`config.mk`:
```
export PLATFORM = asap7
export DESIGN_NAME = sensor_seq_ctrl
export DESIGN_NICKNAME = d
export VERILOG_FILES = /design/src/rtl/sensor_seq_ctrl.sv
export SDC_FILE = /design/constraint.sdc
export NUM_CORES = 1
export LEC_CHECK = 0
export CAP_MARGIN = 20
export CORE_ASPECT_RATIO = 0.5
export CORE_MARGIN = 1
export CORE_UTILIZATION = 25
export CORNER = WC
export DETAILED_ROUTE_END_ITERATION = 8
export DONT_BUFFER_PORTS = 1
export PLACE_DENSITY = 0.49
export SLEW_MARGIN = 40
export SYNTH_ARGS = -nofsm -noshare
export SYNTH_HDL_FRONTEND = slang
export SYNTH_SLANG_ARGS = --single-unit
```
`constraint.sdc`:
```
# times in ps, capacitances in fF
create_clock -name clk -period 532 [get_ports clk]
set_input_delay 53.2 -clock clk [delete_from_list [all_inputs] [get_ports clk]]
set_output_delay 53.2 -clock clk [all_outputs]
set_load 0.5 [all_outputs]
```
`src/rtl/sensor_seq_ctrl.sv`:
```
`default_nettype none
// ============================================================================
// Module      : sensor_seq_ctrl
// Description : Stage sequencer for the 3-bit sensor capture/commit registers.
//               Drives etapa[1:0] to every sensor instance
//               (IDLE 00 -> SETTLE 01 -> CAPTURE 10 -> COMMIT 11). It watches
//               the raw input e and commits only after e has been stable.
//               Otherwise it retries, and once the retries run out it raises
//               an error pulse.
// Revision    : 1.0 - initial release
// ----------------------------------------------------------------------------
// Ports
//   clk      in   1  clock, all state on posedge
//   rst      in   1  asynchronous active-high reset
//   start    in   1  run request, sampled only in IDLE
//   abort    in   1  return to IDLE from SETTLE/CAPTURE (ignored in COMMIT)
//   e        in   3  raw sensor input, same net the sensor bank sees
//   etapa    out  2  stage code to the sensor bank
//   busy     out  1  high in every state except IDLE
//   done     out  1  1-cycle pulse, the cycle after COMMIT
//   err      out  1  1-cycle pulse when the retries are exhausted
//   value    out  3  committed copy of e (mirrors sensor s2)
//   retries  out  4  retries used in the last/current run
// Configuration macro
//   SENSOR_SEQ_AUTORUN_EN : when defined, an idle counter self-starts a run
//                           after AUTORUN_PER idle cycles.
// ============================================================================
module sensor_seq_ctrl #(
    parameter int SETTLE_CYC  = 4,
    parameter int STABLE_CYC  = 3,
    parameter int WINDOW_CYC  = 16,
    parameter int MAX_RETRY   = 3,
    parameter int AUTORUN_PER = 100
) (
    input  logic       clk,
    input  logic       rst,
    input  logic       start,
    input  logic       abort,
    input  logic [2:0] e,
    output logic [1:0] etapa,
    output logic       busy,
    output logic       done,
    output logic       err,
    output logic [2:0] value,
    output logic [3:0] retries
);

    // The state encoding equals the etapa code, so etapa comes straight from
    // the state register.
    localparam logic [1:0] c_IDLE    = 2'b00;
    localparam logic [1:0] c_SETTLE  = 2'b01;
    localparam logic [1:0] c_CAPTURE = 2'b10;
    localparam logic [1:0] c_COMMIT  = 2'b11;

    localparam logic [7:0] c_SETTLE_LAST = 8'(SETTLE_CYC - 1);
    localparam logic [7:0] c_STABLE_LAST = 8'(STABLE_CYC - 1);
    localparam logic [7:0] c_WINDOW_LAST = 8'(WINDOW_CYC - 1);
    localparam logic [3:0] c_MAX_RETRY   = 4'(MAX_RETRY);

    function automatic logic [7:0] sat_inc(input logic [7:0] v);
        return (v == 8'hFF) ? v : v + 8'd1;
    endfunction

    logic [1:0] r_state,   w_state_nxt;
    logic [7:0] r_cnt,     w_cnt_nxt;
    logic [7:0] r_win,     w_win_nxt;
    logic [7:0] r_stab,    w_stab_nxt;
    logic [2:0] r_ref,     w_ref_nxt;
    logic [2:0] r_cap,     w_cap_nxt;
    logic [2:0] r_value,   w_value_nxt;
    logic [3:0] r_retries, w_retries_nxt;
    logic       r_done,    w_done_nxt;
    logic       r_err,     w_err_nxt;
    logic       r_busy,    w_busy_nxt;
    logic       w_start_req;
    logic       w_hit;

`ifdef SENSOR_SEQ_AUTORUN_EN
    localparam logic [7:0] c_AUTORUN_LAST = 8'(AUTORUN_PER - 1);
    logic [7:0] r_idle_cnt;
    logic       w_auto_fire;

    assign w_auto_fire = (r_state == c_IDLE) && (r_idle_cnt == c_AUTORUN_LAST);

    // Held at zero outside IDLE, so each IDLE stretch counts from zero.
    always_ff @(posedge clk or posedge rst) begin
        if (rst) begin
            r_idle_cnt <= '0;
        end else if ((r_state != c_IDLE) || start || abort || w_auto_fire) begin
            r_idle_cnt <= '0;
        end else begin
            r_idle_cnt <= sat_inc(r_idle_cnt);
        end
    end

    assign w_start_req = start | w_auto_fire;
`else
    logic [7:0] w_unused_autorun;
    assign w_unused_autorun = 8'(AUTORUN_PER);
    assign w_start_req      = start;
`endif

    // A stable run has reached its length this cycle. It takes priority over
    // the window timeout, so a run that ends on the last window cycle commits.
    assign w_hit = (e == r_ref) && (r_stab == c_STABLE_LAST);

    always_ff @(posedge clk or posedge rst) begin
        if (rst) begin
            r_state   <= c_IDLE;
            r_cnt     <= '0;
            r_win     <= '0;
            r_stab    <= '0;
            r_ref     <= '0;
            r_cap     <= '0;
            r_value   <= '0;
            r_retries <= '0;
            r_done    <= 1'b0;
            r_err     <= 1'b0;
            r_busy    <= 1'b0;
        end else begin
            r_state   <= w_state_nxt;
            r_cnt     <= w_cnt_nxt;
            r_win     <= w_win_nxt;
            r_stab    <= w_stab_nxt;
            r_ref     <= w_ref_nxt;
            r_cap     <= w_cap_nxt;
            r_value   <= w_value_nxt;
            r_retries <= w_retries_nxt;
            r_done    <= w_done_nxt;
            r_err     <= w_err_nxt;
            r_busy    <= w_busy_nxt;
        end
    end

    always_comb begin
        w_state_nxt   = r_state;
        w_cnt_nxt     = r_cnt;
        w_win_nxt     = r_win;
        w_stab_nxt    = r_stab;
        w_ref_nxt     = r_ref;
        w_cap_nxt     = r_cap;
        w_value_nxt   = r_value;
        w_retries_nxt = r_retries;
        w_done_nxt    = 1'b0;
        w_err_nxt     = 1'b0;

        case (r_state)
            c_IDLE: begin
                if (w_start_req && !abort) begin
                    w_state_nxt   = c_SETTLE;
                    w_retries_nxt = '0;
                    w_cnt_nxt     = '0;
                end
            end
            c_SETTLE: begin
                if (abort) begin
                    w_state_nxt = c_IDLE;
                end else if (r_cnt == c_SETTLE_LAST) begin
                    w_state_nxt = c_CAPTURE;
                    w_ref_nxt   = e;
                    w_stab_nxt  = '0;
                    w_win_nxt   = '0;
                end else begin
                    w_cnt_nxt = sat_inc(r_cnt);
                end
            end
            c_CAPTURE: begin
                if (abort) begin
                    w_state_nxt = c_IDLE;
                end else begin
                    w_win_nxt = sat_inc(r_win);
                    if (w_hit) begin
                        w_state_nxt = c_COMMIT;
                        w_cap_nxt   = e;
                    end else begin
                        if (e == r_ref) begin
                            w_stab_nxt = sat_inc(r_stab);
                        end else begin
                            w_ref_nxt  = e;
                            w_stab_nxt = '0;
                        end
                        if (r_win == c_WINDOW_LAST) begin
                            if (r_retries < c_MAX_RETRY) begin
                                w_retries_nxt = r_retries + 4'd1;
                                w_state_nxt   = c_SETTLE;
                                w_cnt_nxt     = '0;
                            end else begin
                                w_state_nxt = c_IDLE;
                                w_err_nxt   = 1'b1;
                            end
                        end
                    end
                end
            end
            c_COMMIT: begin
                // Abort is ignored here: the sensor bank latches on this edge.
                w_value_nxt = r_cap;
                w_state_nxt = c_IDLE;
                w_done_nxt  = 1'b1;
            end
            default: begin
                w_state_nxt = c_IDLE;
            end
        endcase

        w_busy_nxt = (w_state_nxt != c_IDLE);
    end

    assign etapa   = r_state;
    assign busy    = r_busy;
    assign done    = r_done;
    assign err     = r_err;
    assign value   = r_value;
    assign retries = r_retries;

endmodule
`default_nettype wire

```
# [Word-level counts from Yosys, hierarchy flattened]
# Index checks and enable logic that the tools add are counted.
[totals] reg_bits=42 input_bits=7 output_inout_bits=12 wordCells=98
[op_classes] n_addsub=4 order_cmp=1 eq_ne=22 n_mux=45 bitwise=1 n_reduce_logical=14
[op_table] op="$mux 8" n=16
[op_table] op="$pmux 8 s2" n=2
[op_table] op="$add 8x1->8 const B" n=3
[op_table] op="$eq 8x8->1 const B" n=3
[op_table] op="$pmux 8 s3" n=1
[op_table] op="$ne 2x2->1 const B" n=11
[op_table] op="$mux 4" n=5
[op_table] op="$reduce_and 6->1" n=3
[op_table] op="$eq 8x2->1 const B" n=2
[op_table] op="$mux 3" n=5
[op_table] op="$mux 2" n=6
[op_table] op="$reduce_and 9->1" n=1
[op_table] op="$eq 8x4->1 const B" n=1
[op_table] op="$pmux 2 s4" n=1
[op_table] op="$pmux 4 s2" n=1
[op_table] op="$mux 1" n=7
[op_table] op="$pmux 3 s2" n=1
[op_table] op="$reduce_bool 2->1" n=3
[op_table] op="$reduce_and 5->1" n=1
[op_table] op="$add 4x1->4 const B" n=1
[op_table] op="$eq 2x2->1 const B" n=2
[op_table] op="$lt 4x2->1 const B" n=1
[op_table] op="$eq 3x3->1" n=1
[op_table] op="$ne 3x3->1 const B" n=1
[op_table] op="other kinds (7)" n=8

# [Logic depth before layout (Yosys ltp)]
# Gate-level depths: netlist of the first run.
[depth] depth_word=7 depth_mapped=9 depth_no_buf=6

# [Least setup slack after synthesis of the first run]
# No wires, ideal clock.
[synth_timing] path_type="register to register" startpoint="reg r_cnt[0]" endpoint="reg r_cnt[1]" arrival_time_ps=448.7 t_required_ps=494.5 setup_slack_ps=45.8 path_stages_with_launch=8 n_path_buf=1 period_less_slack_ps=486.2 path_cell_list="DFFASRHQNx1 -> OR3x2 -> OR5x1 -> OA22x2 -> OA211x2 -> BUFx6f -> AO21x1 -> OAI21x1"
[synth_via] elab_chain_len=5
[synth_lines] element="start, declared" line_no="65" source="logic [7:0] r_cnt, w_cnt_nxt;"
[synth_lines] element="start signal, assigned" line_no="122" source="r_cnt <= w_cnt_nxt;"
[synth_lines] element="$add 8x1->8" line_no="61" source="return (v == 8'hFF) ? v : v + 8'd1;"
[synth_lines] element="$mux 8" line_no="61"
[synth_lines] element="$mux 8" line_no="158" source="end else if (r_cnt == c_SETTLE_LAST) begin"
[synth_lines] element="$mux 8" line_no="156" source="if (abort) begin"
[synth_lines] element="$pmux 8 s3" line_no="147" source="case (r_state)"
# Several ways; a longest one is shown, not always the timed one. The select of a mux whose other input is x is not followed.
# A chain may end at the register's enable or synchronous reset.

# [Worst setup path after layout of the first run]
[layout_timing] startpoint="reg r_stab[0]" endpoint="reg r_stab[2]"
[layout_via] elab_chain_len=6
[layout_lines] element="start, declared" line_no="67" source="logic [7:0] r_stab, w_stab_nxt;"
[layout_lines] element="start signal, assigned" line_no="124" source="r_stab <= w_stab_nxt;"
[layout_lines] element="$add 8x1->8" line_no="61"
[layout_lines] element="$mux 8" line_no="61"
[layout_lines] element="$mux 8" line_no="176" source="if (e == r_ref) begin"
[layout_lines] element="$mux 8" line_no="172" source="if (w_hit) begin"
[layout_lines] element="$mux 8" line_no="168" source="if (abort) begin"
[layout_lines] element="$pmux 8 s2" line_no="147"
# Several ways; a longest one is shown, not always the timed one. The select of a mux whose other input is x is not followed.

==> results of run 1 <==
-- per-stage QoR --
| step | utilization, % | hold slack [ps] | power [mW] | cell area (um2) | setup WS, ps |
|---|---|---|---|---|---|
| after floorplan | - | 68.0 | 0.125 | 37.2 | 45.8 |
| after global placement | 28.7 | 68.2 | 0.132 | 39.1 | 57.1 |
| after detailed placement | 28.7 | 68.5 | 0.133 | 39.1 | 51.5 |
| after CTS | 29.9 | 0.604 | 0.185 | 40.6 | 45.3 |
| after global routing | 30.0 | 0.718 | 0.191 | 40.9 | 29.6 |
| final | 30.0 | 5.23 | 0.184 | 40.9 | 41.7 |
-- routing by layer --
layer	routed length, um	track usage, %	part of all wire, %
M7	0	0	0
M6	0	0	0
M5	28	1.52	4.1
M4	30	1.18	4.4
M3	350	9.10	51
M2	275	9.26	40
-- layout by cell type (no fill, tap or decap) --
master	count
AND2x2	4
BUFx4	5
AND5x1	3
OAI22x1	2
OR3x1	18
OR3x2	1
DFFASRHQNx1	42
OAI21x1	17
AOI21x1	6
AOI22x1	2
OA22x2	1
OR2x2	6
AO32x1	3
OR2x4	1
OA21x2	22
BUFx2	25
NOR3x1	2
AND4x1	2
BUFx10	2
AND3x1	6
NAND2x2	1
NAND2x1	25
INVx1	26
INVx5	1
XOR2x2	3
AO21x1	12
OA211x2	3
OR5x1	3
TIEHIx1	42
NOR2x1	13
AND2x4	1
INVx3	1
AND2x6	1
OR4x1	6
NAND3x1	3
INVx2	2
-- final cells by class --
type / count / share of cell area [%]
Inverter: 29 / 3.32
Clock buffer: 7 / 2.25
Clock inverter: 1 / 0.178
Tap cell: 60 / 4.28
Sequential cell: 42 / 39.0
Multi-Input combinational cell: 167 / 42.1
Timing Repair Buffer: 25 / 4.46
Tie cell: 42 / 4.50
-- final timing paths --
| check | end | cells after the start |
|---|---|---|
| worst max-delay path | r_stab[2] | 6 |
| worst max register to register | r_stab[2] | 6 |
| max in group asynchronous | r_win[0] | 4 |
| min in group clk | r_stab[4] | 2 |
| worst min-delay path | retries[0] | 3 |
| worst min register to register | r_cnt[6] | 1 |
-- power by group --
group	switching, mW	internal, mW	leakage (nW)
combinational	0.0310	0.0283	306
clock	0.0247	0.0262	17.8
sequential	0.00872	0.0643	85.8
-- flip-flops by register name (all words and copies together), names as in the netlist, 2 cells and up --
name and cells:
r_cnt 8, r_stab 8, r_win 8, retries 4, r_cap 3, r_ref 3
value 3, etapa 2
-- Yosys cell counts, drive strengths merged, types with 2 or more instances --
library cell	number
AND2	6
INV	29
NOR3	2
BUF	10
AOI21	6
OR5	3
NAND3	3
AO32	3
XOR2	3
AND3	6
NOR2	13
AO21	12
AOI22	2
OR3	19
NAND2	26
OR2	7
AND5	3
OR4	6
OA21	22
OA211	3
DFFASRHQN	42
OAI22	2
AND4	2
OAI21	17
-- logic make-up after synthesis --
family | synth area share, %
AO/OA/AOI/OAI | 20.9
XOR/XNOR | 1.36
buffers and inverters | 6.34
flip-flops | 45.0
other | 0.124
AND/OR/NAND/NOR | 26.3
-- worst register-to-register path: cells and delay by family, from the launching register on --
kind               cells  stage delay, ps
AOI/OAI and AO/OA      1              49
DFF                    1             133
and+or+nand+nor        5             280
-- repair_timing --
item                      4_1_cts  5_1_grt
hold endpoints to repair       27        5
gates resized for setup         0        0
hold buffers                    8        3
==> results.md, run 1 <==
- Run status: finished clean
- Post-synth ARST share: between 90% and 100%
- ANT nets after route: 0
- Final RePlAce weighted congestion: 0.552
- Final wirelength: 684 um
- Dpl cells: 354
- Tot GR Track Use: 4.34%
- Worst Path Required: 587 ps
- Worst R2R Setup Slack: 42 ps
- Slowest Stage Delay on Critical Path: 133 ps
- CTS buffer count: 5
- Endpoints failing hold: 0
- Seq cells post-synth: 42
- Nets: between 300 and 400
- Worst path slowest cell: DFFASRHQNx1
- Vias in the first global route: about 2.3k
- LEAKAGE: 410 nW
- Pwr/cell area: 4490 nW/um2
- Leading area contributor after synthesis: DFFASRHQNx1
- Sink Count: 42
- Area growth from synthesis to layout: 15.4%
- Final setup fails: 0
- Pin count of the biggest net entering global routing: 22
- Largest cells by area after synthesis: DFFASRHQNx1, OA21x2, NAND2x1
- Crit-path max FO: 8
- Core Footprint: 136 um2
- Clock transition at path regs: 39 ps
- Antenna diodes: 0
- Reg area: about 16 um2
- Sequential area share after synthesis: 45.0%
- CP arrival: 545 ps
- Clk_skew: 6.11 ps
- CTS tree: built
- Slew Viols, Final: 0
- Wire length per cell: 1.83 um
- YS warnings: 1
- DRC: 0
- VDD IR max: around 0.0011 V
- Max-Slew Margin vs Limit: 53.1%
- Top FF cell, synth: DFFASRHQNx1
- First-pass GRT wire length: ~1.1 mm
- CP bufs+invs: 0
- DR vias: 2455
- Mapped Avg Cell Area: about 0.14 um2
- CTS root buf: BUFx4
- Fmax: 2.04 GHz
- Reg-to-Reg Start: r_stab[0]
- Setup Fix Bufs, Post-CTS: 0
- Crit path from: r_stab[0]
- Setup TNS: 0 ps
- Worst-Skew Late Latency: 83 ps
- Hpwl dp: a little under 500 um
- CTS max path bufs: 2
- Crit share post-route: between 90% and 100%
- Die Ht: approximately 10 um
- WS Path Type: register to register
- Synth Instances: 249
- H-tree levels: 2
- RSZ-0062 raised after global routing: false
- Hold Path Class: input port to asynchronous set/reset pin
- Synth top area share: about 45%
- Multi-input logic area: 17.2 um2
- Worst setup SP type: register
- Share of post-route cells with drive strength above 1: between 20% and 30%
- Die Area: 196 um2
- Via/cell ratio: 6.58
- 1st-iter DRT viols: 22
- Drt pass-1 iters: 2
- Global route total overflow: 0
- FILL cells: 631
- Buffers added on ports: 0
- Finished Layout Cells: 373
- Cell area after synthesis: 35.4 um2
- Die width: approximately 19 um
- Initial Util: 26.0%
- Worst Tran Pin Value: roughly 150 ps
- CP Cell Sequence: OR5x1 > NOR2x1 > AO21x1 > OR3x1 > OR4x1 > NAND2x1
- Total of max-cap violations: 0
- Ports: 19
- Final min period: 490 ps
- Critical Path End Type: register
- # rows: 30
- Netlist cell types: 36
- Critical path's top delay family: simple AND/OR/NAND/NOR gates
No activity file was read; power rests on OpenSTA's default activity.
==> run 2, diff against run 1 <==
--- a/config.mk
+++ b/config.mk
@@ -12,6 +12,7 @@
 export CORNER = WC
 export DETAILED_ROUTE_END_ITERATION = 8
 export DONT_BUFFER_PORTS = 1
+export MAX_ROUTING_LAYER = M5
 export PLACE_DENSITY = 0.49
 export SLEW_MARGIN = 40
 export SYNTH_ARGS = -nofsm -noshare
==> run 2 against run 1 <==
Against the previous run:
- utilization down 0.054 points
- sequential power about the same
- register-to-register slack hardly changed
- critical endpoint unchanged
==> results.md, run 2 (synthesized netlist as in run 1, its figures left out) <==
- Routed wl M4: 29 um (was 30 um)
- Vias in the first global route: 2278 (was 2250)
- Hpwl dp: 494 um (about the same)
- DR vias: 2402 (was 2455)
- Initial Util: 26.0% (unchanged)
- Share of post-route cells with drive strength above 1: 25.3% (was 25.6%)
- Setup Fix Bufs, Post-CTS: 0 (unchanged)
- Final min period: 489 ps (was 490 ps)
- Final RePlAce weighted congestion: 0.588 (was 0.552)
- DRC: 0 (unchanged)
- Core Footprint: 136 um2 (unchanged)
- VDD IR max: 0.000990 V (was 0.00105 V)
- Slowest Stage Delay on Critical Path: 130 ps (was 133 ps)
- Hold Path Class: input port to register (was input port to asynchronous set/reset pin)
- Design Power: 0.183 mW (was 0.184 mW)
- Critical path's top delay family: simple AND/OR/NAND/NOR gates (unchanged)
- Worst-Skew Late Latency: 82 ps (was 83 ps)
- Final setup fails: 0 (unchanged)
- Worst hold path startpoint: e[2]
- CP arrival: 544 ps (was 545 ps)
- Commonest non-fill, non-tap cells in the layout: DFFASRHQNx1, TIEHIx1, INVx1 (unchanged)
- Max-Slew Margin vs Limit: 55.4% (was 53.1%)
- Die Ht: 10.4 um (unchanged)
- Clock transition at path regs: 37 ps (was 39 ps)
- Worst path slowest cell: DFFASRHQNx1 (unchanged)
- Setup TNS: 0 ps (unchanged)
- Fmax: 2.04 GHz (about the same)
- CTS max path bufs: 2 (unchanged)
- CTS root buf: BUFx4 (unchanged)
- Nets: 318 (was 319)
- Crit path from: r_stab[0] (unchanged)
- LEAKAGE: 409 nW (was 410 nW)
- Buffers added on ports: 0 (unchanged)
- Crit share post-route: 92.0% (was 92.2%)
- First-pass GRT wire length: 1.10 mm (was 1.09 mm)
- Drt pass-1 iters: 3 (was 2)
- Wire length per cell: 1.80 um (was 1.83 um)
- Top flop regs: r_cnt x8, r_stab x8, r_win x8 (unchanged)
- Worst Path Required: 586 ps (was 587 ps)
- Global route total overflow: 0 (unchanged)
- Die Area: 196 um2 (unchanged)
- Final wirelength: 669 um (was 684 um)
- WL M3: 337 um (was 350 um)
- Clk_skew: 5.41 ps (was 6.11 ps)
- CTS buffer count: 5 (unchanged)
- Reg-to-Reg Start: r_stab[0] (unchanged)
- Die width: 18.8 um (unchanged)
- CP Cell Sequence: OR5x1 > NOR2x1 > AO21x1 > OR3x1 > OR4x1 > NAND2x1 (unchanged)
- CP bufs+invs: 0 (unchanged)
- Slew Viols, Final: 0 (unchanged)
- Pwr/cell area: 4500 nW/um2 (was 4490 nW/um2)
- Ports: 19 (unchanged)
- Worst Tran Pin Value: 143 ps (was 150 ps)
- Via/cell ratio: 6.46 (was 6.58)
- Total of max-cap violations: 0 (unchanged)
- # rows: 30 (unchanged)
- Pin count of the biggest net entering global routing: 22 (unchanged)
- Run status: finished clean (unchanged)
- Hold_buf cts: 8 (unchanged)
- Antenna diodes: 0 (unchanged)
- 1st-iter DRT viols: 44 (was 22)
- Endpoints failing hold: 0 (unchanged)
- Area growth from synthesis to layout: 15.2% (was 15.4%)
- Sink Count: 42 (unchanged)
- CTS resizes: 0 (unchanged)
- ANT nets after route: 0 (unchanged)
- RSZ-0062 raised after global routing: false (unchanged)
- Wl on M2: 278 um (was 275 um)
- Tot GR Track Use: 5.60% (was 4.34%)
- Worst setup SP type: register (unchanged)
- Critical Path End Type: register (unchanged)
- WS Path Type: register to register (unchanged)
- CTS tree: built (unchanged)
- Crit-path max FO: 8 (unchanged)
- FILL cells: 627 (was 631)
- Core Util, Final: 30.0% (about the same)
- H-tree levels: 2 (unchanged)
## run 2: changes by cell type in the layout (fill, tap and decap cells not counted)
| cell | change |
|---|---|
| BUFx2 | -1 |
## run 2: layout make-up
cell class	instances	area, um2	share of cell area, %
multi-input cells	167	17.2	42.1
flip-flops and latches	42	15.9	39.0
tie cells	42	1.84	4.50
repair buffers	24	1.75	4.29
well taps	60	1.75	4.29
inverters	29	1.36	3.32
clock buffers	7	0.919	2.25
clock inverters	1	0.0729	0.179
## run 2: routing by layer
layer	part of all wire [%]	vias to the layer above	global-route usage [%]
M7	0	-	-
M6	0	0	-
M5	3.4	0	1.26
M4	4.3	26	1.18
M3	50	75	8.94
M2	42	1367	9.50
M1	-	934	-
## run 2: final timing paths
check                            end  slack (ps)  cells after the start
min                         r_ref[2]           6                      2
min in group asynchronous   r_cnt[4]          12                      3
max reg2reg                r_stab[2]          43                      6
max                        r_stab[2]          43                      6
max in group asynchronous   r_win[3]         380                      4
min reg2reg                 r_cnt[6]          87                      1
## run 2: where the power goes
part	total (mW)	internal, mW	switching (mW)	leakage [nW]
Combinational	0.0593	0.0282	0.0308	305
Sequential	0.0731	0.0643	0.00864	85.8
Clock	0.0510	0.0262	0.0248	17.8
## run 2: metrics by stage
step           setup slack (ps)  instances  instance area [um2]  hold slack, ps
6_report                   42.6        372                 40.8            6.41
5_1_grt                    23.8        372                 40.8           0.816
4_1_cts                    43.2        370                 40.6           0.563
3_5_place_dp               49.6        354                 39.1            68.4
3_3_place_gp               56.5        354                 39.1            68.3
2_1_floorplan              45.8        290                 37.2            68.0
==> run 3, diff against run 2 <==
--- a/config.mk
+++ b/config.mk
@@ -6,6 +6,8 @@
 export NUM_CORES = 1
 export LEC_CHECK = 0
 export CAP_MARGIN = 20
+export CELL_PAD_IN_SITES_DETAIL_PLACEMENT = 0
+export CELL_PAD_IN_SITES_GLOBAL_PLACEMENT = 1
 export CORE_ASPECT_RATIO = 0.5
 export CORE_MARGIN = 1
 export CORE_UTILIZATION = 25
@@ -13,7 +15,8 @@
 export DETAILED_ROUTE_END_ITERATION = 8
 export DONT_BUFFER_PORTS = 1
 export MAX_ROUTING_LAYER = M5
-export PLACE_DENSITY = 0.49
+export PLACE_DENSITY = 0.55
+export SETUP_SLACK_MARGIN = 30.0
 export SLEW_MARGIN = 40
 export SYNTH_ARGS = -nofsm -noshare
 export SYNTH_HDL_FRONTEND = slang
==> run 3 against run 2 <==
Against the previous run:
- fmax rose by 1.8%
- via count fell by 1.7%
- global-route usage rose by 0.14 points
- count of clock-buffer cells in the layout rose by 1
- final area fell by 0.25%
- die area did not move
- final cell count fell by 0.27%
- critical path depth did not move
- register-to-register slack improved by 9 ps
- largest power group unchanged
==> results.md, run 3 (synthesized netlist as in run 1, its figures left out) <==
- Via/cell ratio: 6.36 (was 6.46)
- # rows: 30 (unchanged)
- Busiest metal layer after global routing: M2 (unchanged)
- Final min period: 481 ps (was 489 ps)
- Global route total overflow: 0 (unchanged)
- R2R cell count: 6 (unchanged)
- Wire length per cell: 1.80 um (about the same)
- Share of post-route cells with drive strength above 1: 25.1% (was 25.3%)
- Drt pass-1 iters: 4 (was 3)
- Worst setup SP type: register (unchanged)
- CTS buffer count: 5 (unchanged)
- Die width: 18.8 um (unchanged)
- First-pass GRT wire length: 1.12 mm (was 1.10 mm)
- Area growth from synthesis to layout: 15.0% (was 15.2%)
- CTS tree: built (unchanged)
- Worst hold path startpoint: e[2] (unchanged)
- Crit Reg-Reg Endpoint: r_win[2] (was r_stab[2])
- Dpl cells: 353 (was 354)
- Fmax: 2.08 GHz (was 2.04 GHz)
- Endpoints failing hold: 0 (unchanged)
- Clk_skew: 6.14 ps (was 5.41 ps)
- Nets: 317 (was 318)
- CTS max path bufs: 2 (unchanged)
- CP arrival: 559 ps (was 544 ps)
- Final setup fails: 0 (unchanged)
- Final RePlAce weighted congestion: 0.574 (was 0.588)
- Final wirelength: 668 um (was 669 um)
- Total of max-cap violations: 0 (unchanged)
- M4 usage: 1.24% (was 1.18%)
- Tot GR Track Use: 5.74% (was 5.60%)
- Hold Path End: r_ref[2] (unchanged)
- Hpwl dp: 505 um (was 494 um)
- M2 usage: 9.70% (was 9.50%)
- Die Area: 196 um2 (unchanged)
- Hold_buf cts: 8 (unchanged)
- Max-Slew Margin vs Limit: 49.9% (was 55.4%)
- Finished Layout Cells: 371 (was 372)
- Setup TNS: 0 ps (unchanged)
- Buffers added on ports: 0 (unchanged)
- Worst-Skew Late Latency: 82 ps (about the same)
- Pwr/cell area: 4450 nW/um2 (was 4500 nW/um2)
- Sink Count: 42 (unchanged)
- Fin Hold WS: 6.88 ps (was 6.41 ps)
- VDD IR max: 0.000898 V (was 0.000990 V)
- 1st-iter DRT viols: 44 (unchanged)
- Slew Viols, Final: 0 (unchanged)
- Commonest non-fill, non-tap cells in the layout: DFFASRHQNx1, TIEHIx1, INVx1 (unchanged)
- Worst Tran Pin Value: 160 ps (was 143 ps)
- Crit share post-route: 90.3% (was 92.0%)
- WS Path Type: register to register (unchanged)
- Vias in the first global route: 2325 (was 2278)
- Clock transition at path regs: 37 ps (about the same)
- Crit-path max FO: 6 (was 8)
- RSZ-0062 raised after global routing: false (unchanged)
- Die Ht: 10.4 um (unchanged)
- M3 GRT Util: 9.02% (was 8.94%)
- DR vias: 2360 (was 2402)
- ANT nets after route: 0 (unchanged)
- Critical Path End Type: register (unchanged)
- Design Power: 0.181 mW (was 0.183 mW)
- Antenna diodes: 0 (unchanged)
- Initial Util: 26.0% (unchanged)
- Setup Fix Bufs, Post-CTS: 0 (unchanged)
- Pin count of the biggest net entering global routing: 24 (was 22)
- Core Footprint: 136 um2 (unchanged)
- Hold path depth: 2 (unchanged)
- CTS root buf: BUFx4 (unchanged)
- LEAKAGE: 406 nW (was 409 nW)
- Run status: finished clean (unchanged)
- Worst R2R Setup Slack: 51 ps (was 43 ps)
- Hold Path Class: input port to register (unchanged)
- H-tree levels: 2 (unchanged)
- Worst Path Required: 611 ps (was 586 ps)
- Ports: 19 (unchanged)
- CTS resizes: 0 (unchanged)
- Reg-to-Reg Start: r_win[2] (was r_stab[0])
- DRC: 0 (unchanged)
- Top flop regs: r_cnt x8, r_stab x8, r_win x8 (unchanged)
[run 3: area by class of cell]
cell class | instances | area, um2
fillers | 637 | 95.3
clock buffers | 8 | 0.962
well taps | 60 | 1.75
tie cells | 42 | 1.84
flip-flops and latches | 42 | 15.9
repair buffers | 23 | 1.68
inverters | 29 | 1.36
multi-input cells | 167 | 17.2
[run 3: worst max-delay path by stage]
stage                   start        end  slack [ps]  cells after the start
floorplan            r_cnt[0]   r_cnt[1]          46                      7
global placement    r_stab[3]  r_stab[2]          54                      6
detailed placement   r_cnt[2]   r_cnt[1]          53                      6
CTS                  r_cnt[2]   r_cnt[1]          47                      6
global route         r_cnt[2]   r_cnt[1]          36                      6
finish               r_win[2]   r_win[2]          51                      6
[run 3: power by group]
part           switching [mW]  internal [mW]
clock network          0.0231         0.0258
logic                  0.0305         0.0282
registers             0.00875         0.0644
[run 3: routing by layer]
metal  wire length [um]  part of all wire, %
M2                  277                   41
M3                  335                   50
M4                   29                  4.3
M5                   26                  3.9
M6                    0                    0
M7                    0                    0
[run 3: worst max-delay path, cell delays in order (launching register included)]
cell	delay (ps)
DFFASRHQNx1	111
OR4x1	94
OR4x1	82
NOR3x1	49
NOR2x1	54
AND5x1	54
AO21x1	33
[run 3: stage by stage]
stage / utilization [%] / setup slack [ps] / instance area [um2]
3_5_place_dp: 28.7 / 52.7 / 39.0
6_report: 29.9 / 51.4 / 40.7
3_3_place_gp: 28.7 / 53.6 / 39.0
5_1_grt: 29.9 / 36.0 / 40.7
4_1_cts: 29.8 / 47.0 / 40.5
2_1_floorplan: - / 45.8 / 37.2
